**config.mk**
```make
export PLATFORM = asap7
export DESIGN_NAME = prio_latch_enc
export DESIGN_NICKNAME = d
export VERILOG_FILES = /design/src/rtl/prio_enc_pkg.sv /design/src/rtl/prio_enc_core.sv /design/src/rtl/prio_latch_enc.sv
export SDC_FILE = /design/constraint.sdc
export NUM_CORES = 1
export LEC_CHECK = 0
export ABC_CLOCK_PERIOD_IN_PS = 850
export BUFFER_PORTS_ARGS = -buffer_cell BUFx4_ASAP7_75t_R
export CAP_MARGIN = 25
export CORE_ASPECT_RATIO = 0.9
export CORE_MARGIN = 2
export CORE_UTILIZATION = 57
export CORNER = TC
export DETAILED_ROUTE_END_ITERATION = 10
export GPL_TIMING_DRIVEN = 1
export PLACE_DENSITY = 0.9
export SYNTH_ARGS = -nofsm -noshare
export SYNTH_HDL_FRONTEND = slang
export SYNTH_HIERARCHICAL = 1
export SYNTH_MINIMUM_KEEP_SIZE = 0
export SYNTH_SLANG_ARGS = --single-unit
```
**constraint.sdc**
```tcl
# times in ps, capacitances in fF
create_clock -name clk -period 850 [get_ports clk]
set_input_delay 42.5 -clock clk [delete_from_list [all_inputs] [get_ports clk]]
set_output_delay 42.5 -clock clk [all_outputs]
set_load 3 [all_outputs]
```
**src/rtl/prio_enc_pkg.sv**
```systemverilog
// Shared definitions for the latched priority encoder: default request
// count, encoded index width calculation and the grant FSM state type.
package prio_enc_pkg;

   localparam int DEF_N = 8;

   // Width of an index able to address n request lines (n >= 2).
   function automatic int calc_w(input int n);
      return $clog2(n);
   endfunction

   typedef enum logic {
      IDLE = 1'b0,
      BUSY = 1'b1
   } state_t;

endpackage

```
**src/rtl/prio_enc_core.sv**
```systemverilog
// Combinational priority search. Index 'top' has the highest priority and
// priority falls with decreasing index, wrapping from 0 back to N-1.
module prio_enc_core
   import prio_enc_pkg::*;
#(
   parameter int N = DEF_N,
   parameter int W = calc_w(N)
) (
   input  logic [N-1:0] vec,
   input  logic [W-1:0] top,
   output logic [W-1:0] index,
   output logic         any
);

   int          t;
   logic [W-1:0] ti;

   // Walk from lowest to highest priority so the last hit wins.
   always_comb begin
      index = '0;
      any   = 1'b0;
      t     = 0;
      ti    = '0;
      for (int i = N - 1; i >= 0; i--) begin
         t = int'(top) - i;
         if (t < 0) t = t + N;
         ti = W'(t);
         if (vec[ti]) begin
            index = ti;
            any   = 1'b1;
         end
      end
   end

endmodule

```
**src/rtl/prio_latch_enc.sv**
```systemverilog
// Latched priority encoder: sticky pending register, two-state grant FSM
// (IDLE/BUSY) and a registered code/valid pair driving a tristate stage.
// Handshake: valid (and drv_en) rises with a new code and both stay stable
// until ack is sampled high in BUSY; that edge clears the granted pend bit
// (unless the same request is re-asserted on that edge) and drops valid.
// ack seen in IDLE has no effect.
// Define PRIO_LATCH_ENC_ROTATE_EN for rotating priority: after index k is
// acknowledged, k-1 (mod N) becomes the highest priority.
module prio_latch_enc
   import prio_enc_pkg::*;
#(
   parameter int N = DEF_N,
   parameter int W = calc_w(N)
) (
   input  logic         clk,
   input  logic         rst,
   input  logic [N-1:0] req,
   input  logic         ack,
   output logic [W-1:0] code,
   output logic         valid,
   output logic         drv_en,
   output logic [N-1:0] pend
);

   state_t       state_q, state_d;
   logic [N-1:0] pend_q, pend_d;
   logic [W-1:0] code_q, code_d;
   logic         valid_q, valid_d;
   logic [W-1:0] top;
   logic [W-1:0] grant_idx;
   logic         grant_any;
   logic [N-1:0] clr_mask;

`ifdef PRIO_LATCH_ENC_ROTATE_EN
   logic [W-1:0] ptr_q, ptr_d;
   assign top = ptr_q;
`else
   assign top = W'(N - 1);
`endif

   prio_enc_core #(.N(N), .W(W)) u_core (
      .vec   (pend_q),
      .top   (top),
      .index (grant_idx),
      .any   (grant_any)
   );

   assign clr_mask = {{(N-1){1'b0}}, 1'b1} << code_q;

   // Next-state logic: capture requests, grant from IDLE, release on ack.
   always_comb begin
      state_d = state_q;
      code_d  = code_q;
      valid_d = valid_q;
      pend_d  = pend_q | req;
`ifdef PRIO_LATCH_ENC_ROTATE_EN
      ptr_d   = ptr_q;
`endif
      case (state_q)
         IDLE: begin
            valid_d = 1'b0;
            if (grant_any) begin
               code_d  = grant_idx;
               valid_d = 1'b1;
               state_d = BUSY;
            end
         end
         BUSY: begin
            if (ack) begin
               // New request on the same edge re-sets the bit (set wins).
               pend_d  = (pend_q & ~clr_mask) | req;
               valid_d = 1'b0;
               state_d = IDLE;
`ifdef PRIO_LATCH_ENC_ROTATE_EN
               ptr_d   = (code_q == '0) ? W'(N - 1) : (code_q - W'(1));
`endif
            end
         end
         default: begin
            valid_d = 1'b0;
            state_d = IDLE;
         end
      endcase
   end

   // State registers with asynchronous reset; reset also blocks capture.
   always_ff @(posedge clk or posedge rst) begin
      if (rst) begin
         state_q <= IDLE;
         pend_q  <= '0;
         code_q  <= '0;
         valid_q <= 1'b0;
`ifdef PRIO_LATCH_ENC_ROTATE_EN
         ptr_q   <= W'(N - 1);
`endif
      end else begin
         state_q <= state_d;
         pend_q  <= pend_d;
         code_q  <= code_d;
         valid_q <= valid_d;
`ifdef PRIO_LATCH_ENC_ROTATE_EN
         ptr_q   <= ptr_d;
`endif
      end
   end

   assign code   = code_q;
   assign valid  = valid_q;
   assign drv_en = valid_q;
   assign pend   = pend_q;

endmodule

```
# After elaboration in Yosys (flattened, before gate mapping)
# Index checks and enable logic that the tools add are counted.
# totals
register_bits,13
latch_bits,0
ramBits,0
mem_bits_ro,0
inputBits,11
out_inout_bits,13
mem_count,0
# classes
n_addsub,0
n_mul,0
div_mod_pow,0
order_cmp,0
eq_ne,1
n_shift,1
muxes,22
bitwise,5
reduce_logical,1
# op_table
operator,count
two-way mux 8 bit,2
bitwise OR 8 bit,2
two-way mux 1 bit,12
two-way mux 3 bit,4
AND 8 bit,1
inverter 8 bit,1
<< shifter 1 x 3 -> 8 bit (first input constant),1
two-way mux 2 bit,2
one-hot mux 1 bit (2 select lines),2
!= test 2 bit (second input constant),1
AND reduction 2 bit,1
inverter 1 bit,1

# Depth between registers and ports, before layout
# Gate-level depths: netlist (run 1).
# depth
ltp_word,10
mapped_depth,11

# Cells and area by module
# The synthesis (run 1) kept the hierarchy.
# by_module_without_submodules
module,instances,cells_each,area_each_um2
prio_enc_core,1,133,13.691
prio_latch_enc,1,57,8.558

# Worst setup path after synthesis (run 1)
# No wires, ideal clock.
# synth_path
path_type,flip-flop to flip-flop
start,reg pend_q[6] (netlist: pend[6])
end,reg code_q[0] (netlist: code[0])
arrival_time_ps,309.7
required_time_ps,830.8
setup_slack_ps,521.0
stages_incl_launch_ff,10
n_path_buf,0
cell_sequence,DFFASRHQNx1 INVx1 NAND2x1 OA21x2 AO21x2 AND4x1 NAND2x1 OR4x1 NAND2x1 OA21x2
# synth_via
elab_chain_cells,3
# synth_lines
item,line_no,text
start: declaration,prio_latch_enc.sv:26,"logic [N-1:0] pend_q, pend_d;"
start signal: assignment,prio_latch_enc.sv:98,pend_q <= pend_d;
two-way mux 1 bit (2 in series),prio_enc_core.sv:28,if (vec[ti]) begin
net grant_any,prio_latch_enc.sv:31,logic grant_any;
AND reduction 2 bit (no line),--,
end signal: assignment,prio_latch_enc.sv:99,code_q <= code_d;
end: declaration,prio_latch_enc.sv:27,"logic [W-1:0] code_q, code_d;"
# The timed path passes the listed nets, and every way through them passes these cells.
# A chain may end at the register's enable or synchronous reset.

# Final worst setup path (run 1)
# layout_path
start,reg pend_q[6] (netlist: pend[6])
end,reg code_q[1] (netlist: code[1])
# Same word-level chain as after synthesis.

==> run summary, run 1 <==
status -> finished, final reports clean
sequential-to-total area share from yosys stat -> 22.1%
Inst Count DP -> 270
CP max FO -> 8
DRT iter0 DRCs -> 56
initial core utilization -> 60.6%
final setup fails -> 0
Pre-antenna DRT Iters -> 4
CTS tree -> built
HP Class -> input pin to register
M4 Routed Length -> 57 um
PwrDens -> 3930 nW/um^2
VDD IR-drop max -> 1.56 mV
Total Routed Length -> 474 um
number of library cell types mapped by synthesis -> 34
Setup Crit Path Kind -> register to register
Nets -> 244
Non-Filler Instances -> 274
M2 WL -> 159 um
fmax -> 2.97 GHz
Simple-Gate Fraction of Synth Area -> 27.5%
most used cell, CP -> NAND2x1
Leak -> 21.3 nW
total die area -> 105 um^2
Mean Syn Cell Area -> 0.117 um^2
Slew headroom -> 66.4%
Slew Viols, Final -> 0
clk slew on worst S/H paths -> 23 ps
die height -> 9.93 um
Die X -> 10.6 um
WP data required -> 874 ps
vias per cell -> 6.83
Hold Buf Count CTS -> 0
maximum number of pins on one net before global-route repair -> 38
Root Driver -> BUFx2
Setup crit end -> code[1]$_DFFE_PP0P_
H-tree depth -> 1
worst flop-to-flop path startpoint -> pend[6]$_DFF_PP0_
Synth Cell Area -> 22.2 um^2
critical path's slowest cell -> DFFASRHQNx1
Port Buffer Count -> 23
TritonCTS buffer count -> 3
total clock sinks -> 13
gr ovfl total -> 0
most used routing layer -> M2
Yosys reg bits -> 13
Syn-to-layout area delta -> 17.0%
gpl congestion -> 0.564
row count -> 21
critical-path cell list -> INVx1 > NAND2x1 > OA21x2 > AO21x2 > AND4x1 > NAND2x1 > OR4x1 > NAND2x1 > OA21x2
Critical Path AT -> 361 ps
FF-to-FF End -> code[1]$_DFFE_PP0P_
gr usage total -> 5.46%
Fill cells -> 206
synthesized-area fraction occupied by xor and xnor cells -> 3.67%
fraction of layout cells with a size suffix above 1 -> 36.6%
final hold violations -> 0
final worst-path cycle share -> 39.6%
adder-cell area share of the yosys netlist -> 0%
M4 Track Usage GR -> 1.85%
antenna-violating nets left -> 0
vias in the first global route -> 1670
Max Cap Viol -> 0
CP max stage delay -> 57 ps
post-CTS setup buffers -> 0
RSZ-0062 raised after global routing -> false
routed wl M3 -> 234 um
Post-CTS Resized -> 0
DR vias -> 1872
Diodes inserted -> 0
r2r setup slk -> 513 ps
HPWL Detailed -> 393 um
Syn Inst Count -> 190
clk buf depth -> 2
Core ar. -> 36.7 um^2
footprint of the multi-input gates -> 14.9 um^2
Worst setup startpoint -> pend[6]$_DFF_PP0_
GR Layer Usage M3 -> 10.8%
fin crit period -> 337 ps
Compound-Gate Fraction of Synth Area -> 35.8%
final clock skew -> 2.96 ps
# IOs -> 24
Slew @ Worst Pin -> 108 ps
register area -> 4.93 um^2
M2 usage -> 11.9%
main combinational cell family by area after synthesis -> compound AO/OA/AOI/OAI gates
routed len/inst -> 1.73 um
worst-skew pair later-pin latency -> 41 ps
first-pass GRT wire length -> 759 um
total negative slack -> 0 ps
DR DRC count -> 0
Crit. End Element -> register
crit start category -> register
Reg2Reg Depth -> 9
Yosys warnings -> 33
[synthesized netlist by cell type]
cell type	number	share of area, %
XOR2x2	1	0.72
XNOR2x1	1	0.79
AND2x2	5	2.0
OR4x1	4	1.8
NAND3x1	1	0.72
AOI21x1	8	4.2
AND4x1	4	1.8
BUFx12f	2	2.4
INVx4	1	0.39
INVx2	3	0.79
AND3x1	4	1.6
TIEHIx1	1	0.20
INVx1	22	4.3
OA21x2	13	6.0
BUFx2	4	1.3
BUFx3	4	1.6
OAI21x1	8	4.2
AO21x1	12	4.7
NOR3x1	1	0.72
OA31x2	1	0.98
NAND2x2	1	0.66
OR3x1	8	3.1
NAND2x1	20	7.9
OA211x2	16	8.4
OR2x2	4	1.6
OR3x2	1	0.46
OAI22x1	2	1.3
AO221x1	2	1.3
OR5x1	6	3.1
DFFASRHQNx1	13	22
XNOR2x2	3	2.2
NOR2x1	5	2.0
OA221x2	1	1.0
AO21x2	8	3.7
[layer usage]
metal	vias up	part of all wire, %
M5	0	4.6
M6	0	0
M7	-	0
M2	987	34
M4	21	12
M3	130	49
M1	734	-
[through the flow]
stage | hold WS [ps] | total power [mW] | utilization (%) | cell area, um^2 | worst slack, ps
5_1_grt | 14.7 | 0.106 | 70.9 | 26.0 | 505
3_3_place_gp | 64.4 | 0.0908 | 70.1 | 25.7 | 525
4_1_cts | 15.7 | 0.102 | 70.9 | 26.0 | 513
2_1_floorplan | 39.3 | 0.0799 | - | 23.3 | 521
3_5_place_dp | 64.4 | 0.0915 | 70.1 | 25.7 | 518
6_report | 16.4 | 0.102 | 70.9 | 26.0 | 513
[cells in the final DEF (no fill, tap or decap), drive strengths merged]
| master | count |
|---|---|
| XNOR2 | 4 |
| AND2 | 5 |
| AO21 | 20 |
| NOR2 | 5 |
| OR4 | 4 |
| OA21 | 13 |
| OA31 | 1 |
| DFFASRHQN | 13 |
| OA211 | 16 |
| OAI22 | 2 |
| AOI21 | 8 |
| NAND3 | 1 |
| AO221 | 2 |
| OR2 | 4 |
| OA221 | 1 |
| OR5 | 6 |
| XOR2 | 1 |
| BUF | 27 |
| INV | 26 |
| OR3 | 9 |
| AND3 | 4 |
| OAI21 | 8 |
| AND4 | 4 |
| NAND2 | 21 |
| NOR3 | 1 |
| TIEHI | 26 |
[logic make-up (layout without fill, tap and decap cells)]
logic type | count (synthesis) | in the layout
AOI/OAI and AO/OA | 71 | 71
xor gates and xnor gates | 5 | 5
other | 1 | 26
and+or+nand+nor | 64 | 64
buffers and inverters | 36 | 53
DFF | 13 | 13
[cell type report]
cell class,instances,area share (%)
tie,26,4.37
inverter,26,4.70
timing repair buffer,23,9.01
tap,42,4.70
multi-input combinational,140,57.2
clock buffer,4,1.12
sequential,13,18.9
[worst min-delay path by stage]
stage,startpoint,end,slack [ps],cells past startpoint
finish,ack,state_q$_DFF_PP0_,16,2
floorplan,ack,state_q$_DFF_PP0_,39,1
CTS,ack,state_q$_DFF_PP0_,16,2
global route,ack,state_q$_DFF_PP0_,15,2
global placement,ack,state_q$_DFF_PP0_,64,2
detailed placement,ack,state_q$_DFF_PP0_,64,2
[registers in the layout, summed over array words and instances (netlist names)]
register and cells:
code 3, drv_en 1, pend 8, state_q 1
[critical path: cells and delay by family, from the launching register on]
family	cells	cell delay (ps)
AND/OR/NAND/NOR	5	149
AO/OA/AOI/OAI	3	94
flip-flops	1	57
buffers and inverters	1	18
[power by group]
group | total, mW | switching (mW) | internal (mW)
logic | 0.0587 | 0.0312 | 0.0274
registers | 0.0332 | 0.00836 | 0.0249
clock network | 0.0104 | 0.00558 | 0.00477
total | 0.102 | 0.0452 | 0.0571
Note: power is estimated with default switching activity, not from simulation.
==> run 2: changes to the inputs <==
ABC_CLOCK_PERIOD_IN_PS = 340   (was 850)
clock period = 340 ps   (was 850 ps; I/O delays follow)
==> run 2 against run 1 <==
- power grew to 2.6 times the previous value
- critical path depth is the same
- count of clock-buffer cells in the layout is the same
- die area is the same
- first-iteration DRC count grew 27%
- sequential power grew to 2.5 times the previous value
==> run summary, run 2 (synthesized netlist as in run 1, its figures left out) <==
DR vias -> 1982
Syn-to-layout area delta -> 21.2%
Root Driver -> BUFx2
vias per cell -> 6.93
Crit. End Element -> register
PwrDens -> 9750 nW/um^2
gpl congestion -> 0.537
routed wl M3 -> 276 um
crit start category -> register
Hold Buf Count CTS -> 7
clk buf depth -> 2
post-layout util -> 73.4%
RSZ-0062 raised after global routing -> false
DR DRC count -> 0
initial core utilization -> 60.6%
final setup fails -> 0
fmax -> 3.04 GHz
total clock sinks -> 13
Post-CTS Resized -> 0
M2 WL -> 170 um
total die area -> 105 um^2
final clock skew -> 2.94 ps
TritonCTS buffer count -> 3
worst-skew pair later-pin latency -> 42 ps
Setup Crit Path Kind -> register to register
clk slew on worst S/H paths -> 25 ps
Die X -> 10.6 um
fin crit period -> 329 ps
final instance area -> 27.0 um^2
# IOs -> 24
HP Class -> input pin to asynchronous set/reset pin
CTS tree -> built
Pre-antenna DRT Iters -> 4
Leak -> 22.5 nW
antenna-violating nets left -> 0
die height -> 9.93 um
final worst-path cycle share -> 96.8%
post-CTS setup buffers -> 0
Core ar. -> 36.7 um^2
maximum number of pins on one net before global-route repair -> 38
Nets -> 256
routed len/inst -> 1.87 um
H-tree depth -> 1
Max Cap Viol -> 0
DP Area -> 26.0 um^2
commonest non-fill, non-tap cell in the layout -> TIEHIx1
Slew @ Worst Pin -> 112 ps
M4 Routed Length -> 63 um
first-pass GRT wire length -> 836 um
gr ovfl total -> 0
Total Routed Length -> 535 um
Port Buffer Count -> 23
Reg2Reg Depth -> 9
gr usage total -> 6.04%
Diodes inserted -> 0
Tot Pwr -> 263 uW
max FFs per register -> 8
VDD IR-drop max -> 4.13 mV
Slew Viols, Final -> 0
final hold violations -> 0
status -> finished, final reports clean
HPWL Detailed -> 412 um
most frequent cells in the layout -> 26 x TIEHIx1, 23 x BUFx4, 22 x INVx1, 20 x NAND2x1, 16 x OA211x2
total negative slack -> 0 ps
WP data required -> 366 ps
DRT iter0 DRCs -> 71
row count -> 21
CP max FO -> 8
vias in the first global route -> 1795
Slew headroom -> 65.1%
fraction of layout cells with a size suffix above 1 -> 39.8%
Critical Path AT -> 356 ps
## run 2: cell types whose count changed in the layout (fill, tap and decap cells not counted)
cell and change:
BUFx2 +9, BUFx3 +3
## run 2: where the power goes
part           leakage, nW  internal, mW  switching (mW)
clock network        0.273        0.0120          0.0154
registers             2.58        0.0621          0.0215
logic                 19.6        0.0714          0.0805
total                 22.5         0.146           0.117
## run 2: path summary, 6_finish.rpt
check	slack [ps]	startpoint	to
max	11	pend[6]$_DFF_PP0_	code[2]$_DFFE_PP0P_
max reg2reg	11	pend[6]$_DFF_PP0_	code[2]$_DFFE_PP0P_
min	3	rst	drv_en$_DFFE_PP0P_
max in group asynchronous	312	rst	pend[7]$_DFF_PP0_
min in group clk	5	ack	state_q$_DFF_PP0_
min reg2reg	69	drv_en$_DFFE_PP0P_	drv_en$_DFFE_PP0P_
## run 2: metal layers
| metal | track usage [%] | up-vias | part of all wire (%) |
|---|---|---|---|
| M1 | - | 758 | - |
| M2 | 13.0 | 1063 | 32 |
| M3 | 12.4 | 144 | 52 |
| M4 | 2.01 | 17 | 12 |
| M5 | 1.85 | 0 | 4.7 |
| M6 | 0 | 0 | 0 |
| M7 | 0 | - | 0 |
## run 2: worst max-delay path: stages, from the launching register on
cell and delay, ps:
DFFASRHQNx1 57, INVx1 20, NAND2x1 18, OA21x2 26, AO21x2 24, AND4x1 39
NAND2x1 11, OR4x1 41, NAND2x1 40, OA21x2 36
## run 2: through the flow
| step | instances | worst slack, ps | hold WS, ps |
|---|---|---|---|
| 6_report | 286 | 10.9 | 3.05 |
| 5_1_grt | 286 | 2.54 | 4.40 |
| 4_1_cts | 284 | 11.7 | 0.371 |
| 3_5_place_dp | 273 | 17.6 | 39.0 |
| 3_3_place_gp | 273 | 22.7 | 38.9 |
| 2_1_floorplan | 215 | 11.0 | 13.8 |
## run 2: cell type report
cell class,count,area [um^2]
Multi-Input combinational cell,140,14.9
Fill cell,190,9.78
Sequential cell,13,4.93
Timing Repair Buffer,35,3.27
Inverter,26,1.22
Tap cell,42,1.22
Tie cell,26,1.14
Clock buffer,4,0.292
==> run 3: changes to the inputs <==
CORE_UTILIZATION = 50   (was 57)
CTS_BUF_LIST = BUFx8_ASAP7_75t_R   (was default)
PLACE_DENSITY = 0.81   (was 0.9)
==> run 3 against run 2 <==
- via count fell by 2.0%
- cell area shrank 1.2%
- combinational power is essentially flat
- worst setup slack improved by 9.6 ps
- count of clock-buffer cells in the layout down 1
- die area rose by 8.4%
- register-to-register slack improved by 9.6 ps
- worst hold slack worse by 1.3 ps
- sequential cell count unchanged
- largest cell class unchanged
- largest power group unchanged
==> run summary, run 3 (synthesized netlist as in run 1, its figures left out) <==
status -> finished, final reports clean
most frequent cells in the layout -> 26 x TIEHIx1, 23 x INVx1, 23 x BUFx4, 20 x NAND2x1, 16 x OA211x2
Syn-to-layout area delta -> 19.7%
Port Buffer Count -> 23
Pre-antenna DRT Iters -> 2
final hold violations -> 0
# IOs -> 24
CP max FO -> 8
TritonCTS buffer count -> 3
antenna-violating nets left -> 0
M2 usage -> 12.0%
Critical Path AT -> 345 ps
final worst-path cycle share -> 94.0%
row count -> 22
Max Cap Viol -> 0
most used routing layer -> M2
Fill cells -> 231
commonest non-fill, non-tap cell in the layout -> TIEHIx1
clk buf depth -> 2
DRT iter0 DRCs -> 67
VDD IR-drop max -> 4.14 mV
gr usage total -> 5.20%
internal power -> 163 uW
Psw -> 115 uW
Slew headroom -> 65.3%
post-CTS setup buffers -> 0
Total Routed Length -> 489 um
routed len/inst -> 1.75 um
HP Class -> input pin to register
vias per cell -> 6.96
RSZ-0062 raised after global routing -> false
Crit. End Element -> register
CP max stage delay -> 53 ps
Tot Pwr -> 278 uW
M4 Track Usage GR -> 1.61%
final setup fails -> 0
final clock skew -> 1.00 ps
register area -> 4.93 um^2
Nets -> 247
vias in the first global route -> 1655
fin crit period -> 320 ps
first-pass GRT wire length -> 787 um
DR DRC count -> 0
GR Layer Usage M3 -> 10.0%
Slew Viols, Final -> 0
Root Driver -> BUFx8
Setup Crit Path Kind -> register to register
DR vias -> 1942
CTS tree -> built
gpl congestion -> 0.583
fmax -> 3.13 GHz
share of total power in the clock network -> 16.4%
total negative slack -> 0 ps
gr ovfl total -> 0
crit start category -> register
Leak -> 22.2 nW
sequential fraction of design power -> 30.2%
Diodes inserted -> 0
Die X -> 11.0 um
max FFs per register -> 8
initial core utilization -> 53.8%
switching fraction of total power -> 41.4%
Comb pwr share -> 53.4%
total clock sinks -> 13
H-tree depth -> 1
die height -> 10.3 um
worst-skew pair later-pin latency -> 43 ps
Slew @ Worst Pin -> 111 ps
critical path's slowest cell -> DFFASRHQNx1
footprint of the multi-input gates -> 14.9 um^2
Core ar. -> 41.4 um^2
PwrDens -> 10400 nW/um^2
critical-path cell list -> INVx1 > NAND2x1 > OA21x2 > AO21x2 > AND4x1 > NAND2x1 > OR4x1 > NAND2x1 > OA21x2
maximum number of pins on one net before global-route repair -> 38
most used cell, CP -> NAND2x1
WP data required -> 366 ps
clk slew on worst S/H paths -> 12 ps
HPWL Detailed -> 395 um
fraction of layout cells with a size suffix above 1 -> 37.0%
total die area -> 114 um^2
-- run 3: cell count changes in the layout (fill, tap and decap cells not counted), sizes merged --
cell | before | now
BUF | 39 | 29
INV | 26 | 27
-- run 3: cell type report --
type	count	share of cell area, %
clock buffers	3	1.97
clock inverters	1	0.164
inverters	26	4.60
multi-input cells	140	55.9
flip-flops and latches	13	18.5
well taps	44	4.82
tie cells	26	4.27
repair buffers	26	9.75
-- run 3: per-stage QoR --
stage / area [um^2] / utilization, % / setup slack, ps / std cells / hold slack (ps)
floorplan: 23.3 / - / 11.0 / 215 / 13.8
global placement: 26.0 / 62.8 / 26.4 / 274 / 39.1
detailed placement: 26.0 / 62.8 / 21.5 / 274 / 38.8
CTS: 26.6 / 64.3 / 20.1 / 279 / 1.52
global route: 26.6 / 64.3 / 11.4 / 279 / 1.70
finish: 26.6 / 64.3 / 20.5 / 279 / 1.71
-- run 3: metal layers --
| metal | vias up | routed length (um) |
|---|---|---|
| M1 | 739 | - |
| M6 | 0 | 0 |
| M2 | 1037 | 177 |
| M3 | 145 | 232 |
| M7 | - | 0 |
| M5 | 2 | 19 |
| M4 | 19 | 58 |
-- run 3: path summary, 6_finish.rpt --
kind,start,cells after the start,to,slack [ps]
max in group asynchronous,rst,2,pend[0]$_DFF_PP0_,312
worst min register to register,drv_en$_DFFE_PP0P_,2,drv_en$_DFFE_PP0P_,70
worst max register to register,pend[6]$_DFF_PP0_,9,code[1]$_DFFE_PP0P_,20
worst max-delay path,pend[6]$_DFF_PP0_,9,code[1]$_DFFE_PP0P_,20
min in group asynchronous,rst,2,state_q$_DFF_PP0_,6
worst min-delay path,req[0],2,pend[0]$_DFF_PP0_,2
-- run 3: worst max-delay path, delay by kind of cell (launching register included) --
kind	cells	cell delay (ps)
compound gates	3	85
buf+inv	1	18
flops	1	53
simple gates	5	145
-- run 3: power by group through the flow --
stage	clock (mW)	combinational (mW)	sequential, mW
3_5_place_dp	0	0.147	0.0844
2_1_floorplan	0	0.123	0.0769
3_3_place_gp	0	0.146	0.0837
4_1_cts	0.0459	0.147	0.0835
6_report	0.0457	0.149	0.0838
5_1_grt	0.0476	0.156	0.0849
-- run 3: repair_timing --
action                                 CTS  global route
hold buffers                             1             0
endpoints found under the hold margin    1             0
gates resized for setup                  0             0
